===== src/rtl/reg_write_sequencer_pkg.sv =====
// Shared definitions for the register-bank write sequencer: default widths,
// debounce length and the FSM state encoding.
package reg_write_sequencer_pkg;

  localparam int ADDR_W_DEF          = 4;
  localparam int DATA_W_DEF          = 4;
  localparam int DEBOUNCE_CYCLES_DEF = 50000;

  localparam logic [2:0] ST_IDLE     = 3'd0;
  localparam logic [2:0] ST_DB_PRESS = 3'd1;
  localparam logic [2:0] ST_WRITE    = 3'd2;
  localparam logic [2:0] ST_WAIT_REL = 3'd3;
  localparam logic [2:0] ST_DB_REL   = 3'd4;

  // Counter width for the stable-sample counter; never narrower than one bit.
  function automatic int cnt_width(input int cycles);
    return (cycles > 1) ? $clog2(cycles) : 1;
  endfunction

endpackage


===== src/rtl/reg_write_sequencer_btn_debounce.sv =====
// Two-flop synchronisers for the button and switches, plus the saturating
// stable-sample counter that the sequencer FSM restarts on every bounce.
module btn_debounce
  import reg_write_sequencer_pkg::*;
#(
  parameter int ADDR_W          = ADDR_W_DEF,
  parameter int DATA_W          = DATA_W_DEF,
  parameter int DEBOUNCE_CYCLES = DEBOUNCE_CYCLES_DEF
) (
  input  logic              clk,
  input  logic              rst,
  input  logic              btn_raw,
  input  logic [ADDR_W-1:0] addr_raw,
  input  logic [DATA_W-1:0] data_raw,
  input  logic              restart,
  output logic              btn_s,
  output logic [ADDR_W-1:0] addr_s,
  output logic [DATA_W-1:0] data_s,
  output logic              stable
);

  localparam int                SYNC_W   = 1 + ADDR_W + DATA_W;
  localparam int                CNT_W    = cnt_width(DEBOUNCE_CYCLES);
  localparam logic [CNT_W-1:0]  CNT_LAST = CNT_W'(DEBOUNCE_CYCLES - 1);

  logic [SYNC_W-1:0] meta_r;
  logic [SYNC_W-1:0] sync_r;
  logic [CNT_W-1:0]  cnt_r;

  // Two-stage synchroniser for every asynchronous input bit.
  always_ff @(posedge clk or negedge rst) begin
    if (!rst) begin
      meta_r <= '0;
      sync_r <= '0;
    end else begin
      meta_r <= {btn_raw, addr_raw, data_raw};
      sync_r <= meta_r;
    end
  end

  // Stable-sample counter; holds at the compare value instead of wrapping.
  always_ff @(posedge clk or negedge rst) begin
    if (!rst) begin
      cnt_r <= '0;
    end else if (restart) begin
      cnt_r <= '0;
    end else if (cnt_r != CNT_LAST) begin
      cnt_r <= cnt_r + CNT_W'(1);
    end else begin
      cnt_r <= cnt_r;
    end
  end

  assign btn_s  = sync_r[SYNC_W-1];
  assign addr_s = sync_r[DATA_W +: ADDR_W];
  assign data_s = sync_r[DATA_W-1:0];
  assign stable = (cnt_r == CNT_LAST);

endmodule


===== src/rtl/reg_write_sequencer.sv =====
// Write-side front end of the 16x4 register bank: one RegWrite strobe per clean
// button press. Define AUTO_INC_EN to take addrW from an internal wrapping pointer.
module reg_write_sequencer
  import reg_write_sequencer_pkg::*;
#(
  parameter int ADDR_W          = ADDR_W_DEF,
  parameter int DATA_W          = DATA_W_DEF,
  parameter int DEBOUNCE_CYCLES = DEBOUNCE_CYCLES_DEF
) (
  input  logic              clk,
  input  logic              rst,
  input  logic              btn_write,
  input  logic [ADDR_W-1:0] sw_addr,
  input  logic [DATA_W-1:0] sw_data,
  output logic [ADDR_W-1:0] addrW,
  output logic [DATA_W-1:0] datW,
  output logic              RegWrite,
  output logic              busy
);

  logic [2:0]        state_r;
  logic [2:0]        next_s;
  logic              restart_s;
  logic              btn_s;
  logic              stable_s;
  logic [ADDR_W-1:0] addr_s;
  logic [DATA_W-1:0] data_s;
  logic [ADDR_W-1:0] capture_addr_s;
  logic              capture_s;
  logic [ADDR_W-1:0] addr_r;
  logic [DATA_W-1:0] data_r;
  logic              regwrite_r;
  logic              busy_r;

  btn_debounce #(
    .ADDR_W          (ADDR_W),
    .DATA_W          (DATA_W),
    .DEBOUNCE_CYCLES (DEBOUNCE_CYCLES)
  ) u_debounce (
    .clk      (clk),
    .rst      (rst),
    .btn_raw  (btn_write),
    .addr_raw (sw_addr),
    .data_raw (sw_data),
    .restart  (restart_s),
    .btn_s    (btn_s),
    .addr_s   (addr_s),
    .data_s   (data_s),
    .stable   (stable_s)
  );

  // Next-state logic; the counter only runs while a level is being qualified.
  always_comb begin
    next_s    = state_r;
    restart_s = 1'b1;
    case (state_r)
      ST_IDLE: begin
        if (btn_s) next_s = ST_DB_PRESS;
        else       next_s = ST_IDLE;
      end
      ST_DB_PRESS: begin
        if (!btn_s) begin
          next_s = ST_IDLE;
        end else if (stable_s) begin
          next_s = ST_WRITE;
        end else begin
          next_s    = ST_DB_PRESS;
          restart_s = 1'b0;
        end
      end
      ST_WRITE: begin
        next_s = ST_WAIT_REL;
      end
      ST_WAIT_REL: begin
        if (btn_s) next_s = ST_WAIT_REL;
        else       next_s = ST_DB_REL;
      end
      ST_DB_REL: begin
        if (btn_s) begin
          next_s = ST_DB_REL;
        end else if (stable_s) begin
          next_s = ST_IDLE;
        end else begin
          next_s    = ST_DB_REL;
          restart_s = 1'b0;
        end
      end
      default: begin
        next_s = ST_IDLE;
      end
    endcase
  end

  assign capture_s = (state_r == ST_DB_PRESS) && (next_s == ST_WRITE);

`ifdef AUTO_INC_EN
  logic [ADDR_W-1:0] ptr_r;

  // Write pointer advances in the cycle after each strobe, wrapping naturally.
  always_ff @(posedge clk or negedge rst) begin
    if (!rst) begin
      ptr_r <= '0;
    end else if (state_r == ST_WRITE) begin
      ptr_r <= ptr_r + ADDR_W'(1);
    end else begin
      ptr_r <= ptr_r;
    end
  end

  assign capture_addr_s = ptr_r;
`else
  assign capture_addr_s = addr_s;
`endif

  // State register plus registered strobe, busy and captured address/data.
  always_ff @(posedge clk or negedge rst) begin
    if (!rst) begin
      state_r    <= ST_IDLE;
      regwrite_r <= 1'b0;
      busy_r     <= 1'b0;
      addr_r     <= '0;
      data_r     <= '0;
    end else begin
      state_r    <= next_s;
      regwrite_r <= (next_s == ST_WRITE);
      busy_r     <= (next_s != ST_IDLE);
      if (capture_s) begin
        addr_r <= capture_addr_s;
        data_r <= data_s;
      end else begin
        addr_r <= addr_r;
        data_r <= data_r;
      end
    end
  end

  assign addrW    = addr_r;
  assign datW     = data_r;
  assign RegWrite = regwrite_r;
  assign busy     = busy_r;

endmodule


===== config.mk =====
export PLATFORM = ihp-sg13g2
export DESIGN_NAME = reg_write_sequencer
export DESIGN_NICKNAME = d
export VERILOG_FILES = /design/src/rtl/reg_write_sequencer_pkg.sv /design/src/rtl/reg_write_sequencer_btn_debounce.sv /design/src/rtl/reg_write_sequencer.sv
export SDC_FILE = /design/constraint.sdc
export NUM_CORES = 1
export LEC_CHECK = 0
export ABC_AREA = 1
export BUFFER_PORTS_ARGS = -buffer_cell sg13g2_buf_2
export CAP_MARGIN = 20
export CORE_UTILIZATION = 45
export DETAILED_ROUTE_END_ITERATION = 10
export PLACE_DENSITY_LB_ADDON = 0.12
export SYNTH_ARGS = -nofsm -noshare
export SYNTH_HDL_FRONTEND = slang
export SYNTH_SLANG_ARGS = --single-unit

===== constraint.sdc =====
create_clock -name clk -period 4.2 [get_ports clk]
set_clock_uncertainty 0.05 [all_clocks]
set_input_delay 0.42 -clock clk [delete_from_list [all_inputs] [get_ports clk]]
set_output_delay 0.42 -clock clk [all_outputs]
set_load 0.1 [all_outputs]

==> results.md, run 1 <==
- Share of cells above drive strength 1: 19.6%
- Final Power: 806 uW
- # clock sinks: 47
- Relative slew slack: 90.6%
- Largest net degree at the start of global routing: 9
- Max VDD drop: 0.00174 V
- # hold bufs at CTS: 0
- Synth unique cells: 19
- Remaining Overflow, GRT: 0
- Routability congestion estimate: 0.446
- Area of the multi-input gates: 778 sq um
- CTS Buffer Depth: 2
- HPWL Detailed: 3.26 mm
- Worst hold path class: reg2reg
- Max-fanout violation count: 0
- CTS tree: done
- Setup violations, final: 0
- Reg2reg path depth: 9
- Top FF cell, synth: dfrbpq_1
- 1st-iter DRT viols: 64
- N_taps: 0
- Antenna diode count: 0
- DRT Pass-1 Iters: 4
- First-pass GRT wire length: 7.02 mm
- Max Slew Vio Count: 0
- Worst R2R Setup Slack: 2.65 ns
- Number of global-route vias before repair: 1117
- Status: finished, final reports clean
- F_max: 643 MHz
- Nets@finish: 196
- Syn_nets: 159
- Synth cell count leaders: dfrbpq_1 (47), nor2_1 (24), inv_1 (20), nor3_1 (15), nand2_1 (9)
- CTS Root Buffer Type: buf_4
- Die height: 119 microns
- Power Dens Cells: 226 mW/mm^2
- CP max FO: 5
- Cts bufs inserted: 9
- Startpoint types: register
- PostCTS Resize Cnt: 0
- Period utilisation layout: 37.0%
- Max cap viols: 0
- Vias: 1094
- Synth Warn #: 1
- DR WL/cell: 22.8 microns
- Synthesized area: 0.00320 sq mm
- Register bit total from synthesis: 47
- Starting Density: 48.1%
- Sequential share of the synthesized area: 71.9%
- Synth top area share: 71.9%
- WL final: 4.19 mm
- DRC violations left: 0
- Critical Path AT: 1.61 ns
- Hold depth: 0
- Die X: 119 microns
- Core Region: 0.00667 sq mm
- Vias per Instance: 5.95
- Worst Path Class, Setup: reg2reg
- Minimum clock period: 1.55 ns
- Post-CTS Setup Inserts: 0
- RSZ-0062 raised after global routing: no
- CP Data Required Time: 4.25 ns
- Buffers added on ports: 20
- Endpoint class of the critical path: register
- Sum Neg Setup Slack: 0 ns
- Leading post-synthesis cells by cell area: dfrbpq_1 (72%), nor2_1 (5.4%), mux2_1 (4.5%)
- Cells after Synth: 148
- H-tree levels: 3
- Cell row count: 21
- Full die area: 0.0143 sq mm
- Top-count cell post-synth: dfrbpq_1
- Initial antenna violation count: 0
- Total GRT Usage: 4.66%
- Leading area contributor after synthesis: dfrbpq_1
- Leakage Power: 212 nW
- Register area: 0.00230 sq mm
- Syn_area_per_cell: 21.7 sq um
- Fill cells: 355
- Worst skew pair latency: 0.22 ns
- Hold Vio Cnt, Final: 0
- Synthesis-to-layout area growth: 11.3%
- Ports: 21
- Worst-path clk slew: 0.04 ns
- Worst-margin pin slew: 0.235 ns
- Post-DRT Antenna Nets: 0
## power breakdown
| group | switching (mW) | internal (mW) | total (mW) |
|---|---|---|---|
| Clock | 0.0871 | 0.0793 | 0.167 |
| Sequential | 0.00248 | 0.611 | 0.614 |
| Combinational | 0.0180 | 0.00738 | 0.0254 |
| Total | 0.108 | 0.698 | 0.806 |
## flip-flops by register name, indices dropped and copies added, names as in the netlist
signal,count
u_debounce.cnt_r,16
u_debounce.meta_r,9
u_debounce.sync_r,9
addrW,4
datW,4
state_r,3
RegWrite,1
busy,1
## layer usage
metal | up-vias | wire length (microns) | track usage [%]
Metal4 | 0 | 101 | 0
Metal3 | 19 | 1880 | 7.62
Metal5 | - | 0 | 0
Metal2 | 484 | 2210 | 11.5
Metal1 | 591 | - | -
## path summary, 6_finish.rpt
kind | startpoint | end
setup / recovery | u_debounce.cnt_r[0] | u_debounce.cnt_r[15]
hold reg to reg | u_debounce.meta_r[2] | u_debounce.sync_r[2]
max in group asynchronous | rst | addrW[2]
setup reg to reg | u_debounce.cnt_r[0] | u_debounce.cnt_r[15]
min in group asynchronous | rst | u_debounce.cnt_r[8]
hold / removal | u_debounce.meta_r[2] | u_debounce.sync_r[2]
## through the flow
stage	hold slack (ns)	util (%)	std cells	setup WS [ns]	instance area, sq um
floorplan	0.134	-	148	2.87	3200
global placement	0.135	51.4	174	2.72	3430
detailed placement	0.134	51.4	174	2.68	3430
CTS	0.144	53.5	184	2.66	3570
global route	0.146	53.5	184	2.48	3570
finish	0.142	53.5	184	2.65	3570
## worst max-delay path: stages, from the launching register on
cell	delay (ns)
dfrbpq_1	0.21
nand2_2	0.08
nor3_2	0.14
nand4_1	0.21
nor3_2	0.18
nand3_1	0.18
nor3_2	0.17
nand2_2	0.09
nand2b_2	0.04
nor2b_2	0.09
## cell usage in the layout (no fill, tap or decap)
cell type / synthesis / layout
nand2_1: 9 / 9
nand2_2: 2 / 2
a21oi_1: 1 / 1
buf_2: 0 / 20
nand2b_2: 1 / 1
o21ai_1: 4 / 4
nor2_1: 24 / 24
inv_1: 20 / 21
nand3b_1: 1 / 1
nor2b_2: 1 / 1
buf_4: 0 / 9
nand4_1: 2 / 2
nand3_1: 5 / 5
nor3_1: 15 / 15
buf_1: 2 / 8
nor3_2: 3 / 3
mux2_1: 8 / 8
a21o_1: 1 / 1
or3_1: 1 / 1
nor2b_1: 1 / 1
dfrbpq_1: 47 / 47
## cell type report
| cell class | count | area share [%] |
|---|---|---|
| inverters | 20 | 3.05 |
| repair buffers | 28 | 6.72 |
| flip-flops and latches | 47 | 64.6 |
| clock buffers | 9 | 3.66 |
| multi-input cells | 79 | 21.8 |
| clock inverters | 1 | 0.153 |
## logic make-up (layout without fill, tap and decap cells)
family / count (synthesis) / count (layout) / synth area share (%)
buffers and inverters: 22 / 58 / 3.85
AOI/OAI and AO/OA: 6 / 6 / 1.81
and+or+nand+nor: 65 / 65 / 18.0
DFF: 47 / 47 / 71.9
muxes: 8 / 8 / 4.53
Power figures use the tool's default switching activity.
==> inputs of run 2 (changes only) <==
==> constraint.sdc (replaced) <==
create_clock -name clk -period 1.29 [get_ports clk]
set_clock_uncertainty 0.05 [all_clocks]
set_input_delay 0.129 -clock clk [delete_from_list [all_inputs] [get_ports clk]]
set_output_delay 0.129 -clock clk [all_outputs]
set_load 0.1 [all_outputs]
==> results.md, run 2 (synthesized netlist as in run 1, its figures left out) <==
- Status: complete, but fails checks (was finished, final reports clean)
- Failing checks: setup timing
- N_taps: 0 (unchanged)
- Largest net degree at the start of global routing: 9 (unchanged)
- Startpoint types: register (unchanged)
- CP dominant cell by count: nor3_2 (unchanged)
- Largest regs: u_debounce.cnt_r (16), u_debounce.meta_r (9), u_debounce.sync_r (9) (unchanged)
- Setup ws final: -0.0291 ns (was 2.65 ns)
- Remaining Overflow, GRT: 0 (unchanged)
- Vias: 1178 (was 1094)
- HPWL Detailed: 3.26 mm (about the same)
- # clock sinks: 47 (unchanged)
- Critical path's top delay family: simple AND/OR/NAND/NOR gates (unchanged)
- Worst skew pair latency: 0.22 ns (about the same)
- Routed length on Metal3: 1.89 mm (was 1.88 mm)
- CTS tree: done (unchanged)
- DRC violations left: 0 (unchanged)
- CP bufs+invs: 0 (unchanged)
- Ports: 21 (unchanged)
- Share of cells above drive strength 1: 21.8% (was 19.6%)
- Cell row count: 21 (unchanged)
- CP max FO: 4 (was 5)
- Relative slew slack: 91.1% (was 90.6%)
- Core Region: 0.00667 sq mm (unchanged)
- WHS: 0.0537 ns (was 0.142 ns)
- Max layer used: Metal4 (unchanged)
- Most common cell after layout, fill and taps aside: dfrbpq_1 (unchanged)
- Wire length on Metal4: 70 microns (was 101 microns)
- Full die area: 0.0143 sq mm (unchanged)
- CTS Root Buffer Type: buf_4 (unchanged)
- H-tree levels: 3 (unchanged)
- Worst-path clk slew: 0.05 ns (was 0.04 ns)
- Nets@finish: 222 (was 196)
- Vias per Instance: 5.45 (was 5.95)
- Post-DRT Antenna Nets: 0 (unchanged)
- Most flop-heavy register: u_debounce.cnt_r (unchanged)
- Worst Path Class, Setup: reg2reg (unchanged)
- Die height: 119 microns (unchanged)
- Antenna diode count: 0 (unchanged)
- 1st-iter DRT viols: 32 (was 64)
- Register area: 0.00231 sq mm (was 0.00230 sq mm)
- Critical Path AT: 1.38 ns (was 1.61 ns)
- Hold Vio Cnt, Final: 0 (unchanged)
- Fill cells: 353 (was 355)
- CP max-delay cell: dfrbpq_2 (was dfrbpq_1)
- Commonest non-fill, non-tap cells in the layout: dfrbpq_1 (45), buf_1 (27), nor2_1 (23), buf_2 (23), inv_1 (21) (was dfrbpq_1 (47), nor2_1 (24), inv_1 (21))
- Initial antenna violation count: 0 (unchanged)
- Synthesis-to-layout area growth: 22.4% (was 11.3%)
- Setup violations, final: 1 (was 0)
- Power Dens Cells: 695 mW/mm^2 (was 226 mW/mm^2)
- Max Slew Vio Count: 0 (unchanged)
- DP Area: 0.00353 sq mm (was 0.00343 sq mm)
- Leakage Power: 193 nW (was 212 nW)
- Period utilisation layout: 102% (was 37.0%)
- Routability congestion estimate: 0.448 (was 0.446)
- Worst hold path class: in2async (was reg2reg)
- Cts bufs inserted: 9 (unchanged)
- WL Metal2: 2.56 mm (was 2.21 mm)
- First-pass GRT wire length: 7.29 mm (was 7.02 mm)
- Pre-CTS worst setup slack: 0.0280 ns (was 2.68 ns)
- Total stage count of the critical path: 9 (unchanged)
- Area of the multi-input gates: 806 sq um (was 778 sq um)
- RSZ-0062 raised after global routing: yes (was no)
- Design area: 0.00392 sq mm (was 0.00357 sq mm)
- Minimum clock period: 1.32 ns (was 1.55 ns)
- Total GRT Usage: 4.72% (was 4.66%)
- DR WL/cell: 20.9 microns (was 22.8 microns)
- Endpoint class of the critical path: register (unchanged)
- Final Power: 2.73 mW (was 806 uW)
- Reg2reg path depth: 9 (unchanged)
- Worst-margin pin slew: 0.224 ns (was 0.235 ns)
- Starting Density: 48.1% (unchanged)
- Max-fanout violation count: 0 (unchanged)
- Max cap viols: 0 (unchanged)
- Buffers added on ports: 20 (unchanged)
- Die X: 119 microns (unchanged)
- CTS Buffer Depth: 2 (unchanged)
- Max VDD drop: 0.00356 V (was 0.00174 V)
- F_max: 758 MHz (was 643 MHz)
- Max FFs per register: 16 (unchanged)
- DRT Pass-1 Iters: 4 (unchanged)
- WL final: 4.51 mm (was 4.19 mm)
- Number of global-route vias before repair: 1224 (was 1117)
- Max stage delay on crit path: 0.20 ns (was 0.21 ns)
- Cell Chain, Critical Path: nand2_2 -> nor3_2 -> nand4_1 -> nor3_2 -> nand3_1 -> nor3_2 -> nand2_2 -> nand2b_2 -> nor2b_2 (unchanged)
- CP Data Required Time: 1.35 ns (was 4.25 ns)
==> run 2: cell count changes in the layout (fill, tap and decap cells not counted), sizes merged <==
| cell | before | now |
|---|---|---|
| buf | 37 | 60 |
| dlygate4sd3 | 0 | 9 |
==> run 2: power by group <==
group          total, mW  internal (mW)  switching, mW
combinational      0.112         0.0470         0.0650
clock              0.616          0.311          0.305
sequential          2.00           1.99        0.00845
==> run 2: final cells by class <==
cell class / instances / share of cell area, %
inverters: 20 / 2.78
clock inverters: 1 / 0.139
clock buffers: 15 / 4.44
multi-input cells: 79 / 20.5
repair buffers: 54 / 13.3
flip-flops and latches: 47 / 58.8
==> run 2: path summary, 6_finish.rpt <==
path	start	endpoint	slack, ns
worst max-delay path	u_debounce.cnt_r[0]	u_debounce.cnt_r[15]	-0.03
worst min-delay path	rst	u_debounce.cnt_r[10]	0.05
worst max register to register	u_debounce.cnt_r[0]	u_debounce.cnt_r[15]	-0.03
min in group clk	u_debounce.meta_r[4]	u_debounce.sync_r[4]	0.15
worst min register to register	u_debounce.meta_r[4]	u_debounce.sync_r[4]	0.15
max in group asynchronous	rst	u_debounce.sync_r[7]	0.72
==> run 2: routing by layer <==
| metal | track usage [%] | vias to the layer above |
|---|---|---|
| Metal1 | - | 653 |
| Metal2 | 12.4 | 513 |
| Metal3 | 7.16 | 12 |
| Metal4 | 0 | 0 |
| Metal5 | 0 | - |
==> run 2: repair_timing <==
| action | CTS | global route |
|---|---|---|
| resized for setup | 0 | 7 |
| hold buffers | 9 | 0 |
| endpoints found under the setup margin | 0 | 22 |
| setup buffers | 0 | 5 |
| hold endpoints to repair | 9 | 0 |
==> run 2: per-stage QoR <==
step | util [%] | setup TNS [ns] | instances
6_report | 58.8 | -0.0291 | 216
5_1_grt | 58.8 | -0.373 | 216
4_1_cts | 57.8 | 0 | 211
3_5_place_dp | 52.9 | 0 | 186
3_3_place_gp | 52.9 | 0 | 186
2_1_floorplan | - | -0.0310 | 148
==> inputs of run 3 (changes only) <==
--- a/config.mk
+++ b/config.mk
@@ -6,7 +6,7 @@
 export NUM_CORES = 1
 export LEC_CHECK = 0
 export ABC_AREA = 1
-export BUFFER_PORTS_ARGS = -buffer_cell sg13g2_buf_2
+export BUFFER_PORTS_ARGS = -buffer_cell sg13g2_buf_4
 export CAP_MARGIN = 20
 export CORE_UTILIZATION = 45
 export DETAILED_ROUTE_END_ITERATION = 10
==> results.md, run 3 (synthesized netlist as in run 1, its figures left out) <==
- Worst Path Class, Setup: reg2reg (unchanged)
- Register area: 0.00231 sq mm (about the same)
- Antenna diode count: 0 (unchanged)
- RSZ-0062 raised after global routing: yes (unchanged)
- Most common cell after layout, fill and taps aside: dfrbpq_1 (unchanged)
- Share of cells above drive strength 1: 24.4% (was 21.8%)
- Net Sw Power: 379 uW (was 378 uW)
- WL final: 4.50 mm (was 4.51 mm)
- Power Dens Cells: 674 mW/mm^2 (was 695 mW/mm^2)
- Worst skew pair latency: 0.23 ns (was 0.22 ns)
- N_taps: 0 (unchanged)
- # clock sinks: 47 (unchanged)
- First-pass GRT wire length: 7.17 mm (was 7.29 mm)
- Synthesis-to-layout area growth: 26.6% (was 22.4%)
- HPWL Detailed: 3.13 mm (was 3.26 mm)
- Vias: 1188 (was 1178)
- Max-fanout violation count: 0 (unchanged)
- F_max: 756 MHz (was 758 MHz)
- 1st-iter DRT viols: 51 (was 32)
- Final Power: 2.73 mW (about the same)
- Worst-margin pin slew: 0.211 ns (was 0.224 ns)
- Reg2reg path depth: 10 (was 9)
- Largest net degree at the start of global routing: 9 (unchanged)
- Hold depth: 0
- Wire length on Metal4: 57 microns (was 70 microns)
- Setup ws final: -0.0334 ns (was -0.0291 ns)
- Die X: 119 microns (unchanged)
- Routability congestion estimate: 0.449 (was 0.448)
- Startpoint types: register (unchanged)
- Endpoint class of the critical path: register (unchanged)
- Number of global-route vias before repair: 1218 (was 1224)
- Starting Density: 48.1% (unchanged)
- Routed length on Metal3: 1.85 mm (was 1.89 mm)
- Worst R2R Setup Slack: -0.03 ns (about the same)
- Max cap viols: 0 (unchanged)
- Area of the multi-input gates: 813 sq um (was 806 sq um)
- WL Metal2: 2.59 mm (was 2.56 mm)
- DR WL/cell: 20.7 microns (was 20.9 microns)
- CTS tree: done (unchanged)
- Failing checks: setup timing (unchanged)
- Worst-path clk slew: 0.05 ns (about the same)
- Worst hold path class: reg2reg (was in2async)
- Status: complete, but fails checks (unchanged)
- Total GRT Usage: 4.71% (was 4.72%)
- CP Data Required Time: 1.34 ns (was 1.35 ns)
- Setup violations, final: 2 (was 1)
- CP bufs+invs: 2 (was 0)
- Critical path's top delay family: simple AND/OR/NAND/NOR gates (unchanged)
- H-tree levels: 3 (unchanged)
- DRC violations left: 0 (unchanged)
- Reg power frac: 73.1% (was 73.3%)
- Max stage delay on crit path: 0.20 ns (about the same)
- Relative slew slack: 91.6% (was 91.1%)
- Hold Vio Cnt, Final: 0 (unchanged)
- Cell Int Power: 2.36 mW (was 2.35 mW)
- Max FFs per register: 16 (unchanged)
- Core Region: 0.00667 sq mm (unchanged)
- Final core occ: 60.8% (was 58.8%)
- Die height: 119 microns (unchanged)
- Largest regs: u_debounce.cnt_r (16), u_debounce.meta_r (9), u_debounce.sync_r (9) (unchanged)
- Cell Chain, Critical Path: nand2_2 -> nor3_2 -> nand4_1 -> nor3_2 -> nand3_1 -> buf_1 -> buf_2 -> nor2_2 -> nor2_2 -> nor3_2 (was nand2_2 -> nor3_2 -> nand4_1 -> nor3_2 -> nand3_1 -> nor3_2 -> nand2_2 -> nand2b_2 -> nor2b_2)
- Cts bufs inserted: 9 (unchanged)
- FF-to-FF Start: u_debounce.cnt_r[0] (unchanged)
- Switching portion of total power: 13.9% (about the same)
- Most flop-heavy register: u_debounce.cnt_r (unchanged)
- Cell row count: 21 (unchanged)
- Hold Path Sink: u_debounce.sync_r[5]
- DRT Pass-1 Iters: 5 (was 4)
- Ports: 21 (unchanged)
- Max Slew Vio Count: 0 (unchanged)
- Vias per Instance: 5.47 (was 5.45)
- CP dominant cell by count: nor3_2 (unchanged)
- Nets@finish: 223 (was 222)
- CP max FO: 3 (was 4)
- CTS Buffer Depth: 2 (unchanged)
- Leakage Power: 192 nW (was 193 nW)
- Buffers added on ports: 20 (unchanged)
- Max VDD drop: 0.00246 V (was 0.00356 V)
- Remaining Overflow, GRT: 0 (unchanged)
- Full die area: 0.0143 sq mm (unchanged)
- CP max-delay cell: dfrbpq_2 (unchanged)
- Critical Path AT: 1.38 ns (about the same)
- R2r endpoint: u_debounce.cnt_r[13] (was u_debounce.cnt_r[15])
- Commonest non-fill, non-tap cells in the layout: dfrbpq_1 (44), buf_4 (30), buf_1 (25) (was dfrbpq_1 (45), buf_1 (27), nor2_1 (23), buf_2 (23), inv_1 (21))
- Hold Startpoint: u_debounce.meta_r[5]
- Sum Neg Setup Slack: -0.0473 ns (was -0.0291 ns)
- Post-DRT Antenna Nets: 0 (unchanged)
- Period utilisation layout: 103% (was 102%)
- Clock power frac: 22.6% (about the same)
- Initial antenna violation count: 0 (unchanged)
- CTS Root Buffer Type: buf_4 (unchanged)
- Fill cells: 327 (was 353)
- Gate power share: 4.4% (was 4.1%)
- Minimum clock period: 1.32 ns (about the same)
-- run 3: power groups by stage --
stage	clock network [mW]	registers (mW)	logic [mW]
after global routing	0.693	2.00	0.130
after detailed placement	0	2.02	0.0972
after floorplan	0	2.04	0.0256
after global placement	0	2.02	0.0935
final	0.617	2.00	0.119
after CTS	0.642	2.00	0.115
-- run 3: worst max path at each step --
stage | end | cells past startpoint | start
floorplan | u_debounce.cnt_r[15] | 9 | u_debounce.cnt_r[0]
global placement | u_debounce.cnt_r[15] | 9 | u_debounce.cnt_r[0]
detailed placement | u_debounce.cnt_r[15] | 9 | u_debounce.cnt_r[0]
CTS | u_debounce.cnt_r[15] | 9 | u_debounce.cnt_r[0]
global route | u_debounce.cnt_r[13] | 10 | u_debounce.cnt_r[0]
finish | u_debounce.cnt_r[13] | 10 | u_debounce.cnt_r[0]
-- run 3: metrics by stage --
step,std cells,setup WS [ns],hold WS (ns),area [sq um]
6_report,217,-0.0334,0.146,4060
3_5_place_dp,185,0.00861,0.134,3630
2_1_floorplan,148,-0.0310,0.111,3210
3_3_place_gp,185,0.0741,0.134,3630
4_1_cts,210,-0.0127,0.143,3960
5_1_grt,217,-0.119,0.149,4060
-- run 3: repair_timing --
action | CTS | global route
hold endpoints to repair | 9 | 0
resized for setup | 0 | 12
pin swaps | 0 | 2
setup endpoints to repair | 1 | 18
hold buffers | 9 | 0
setup buffers | 0 | 7
-- run 3: metal layers --
metal / vias to the layer above / part of all wire, % / global-route usage, %
Metal4: 0 / 1.3 / 0
Metal5: - / 0 / 0
Metal1: 654 / - / -
Metal2: 514 / 58 / 12.3
Metal3: 20 / 41 / 7.16
-- run 3: area by class of cell --
cell class                      instances  area share [%]
Clock buffer                           15            4.30
Sequential cell                        47            56.9
Timing Repair Buffer                   55            15.9
Clock inverter                          1           0.134
Multi-Input combinational cell         79            20.0
Inverter                               20            2.73
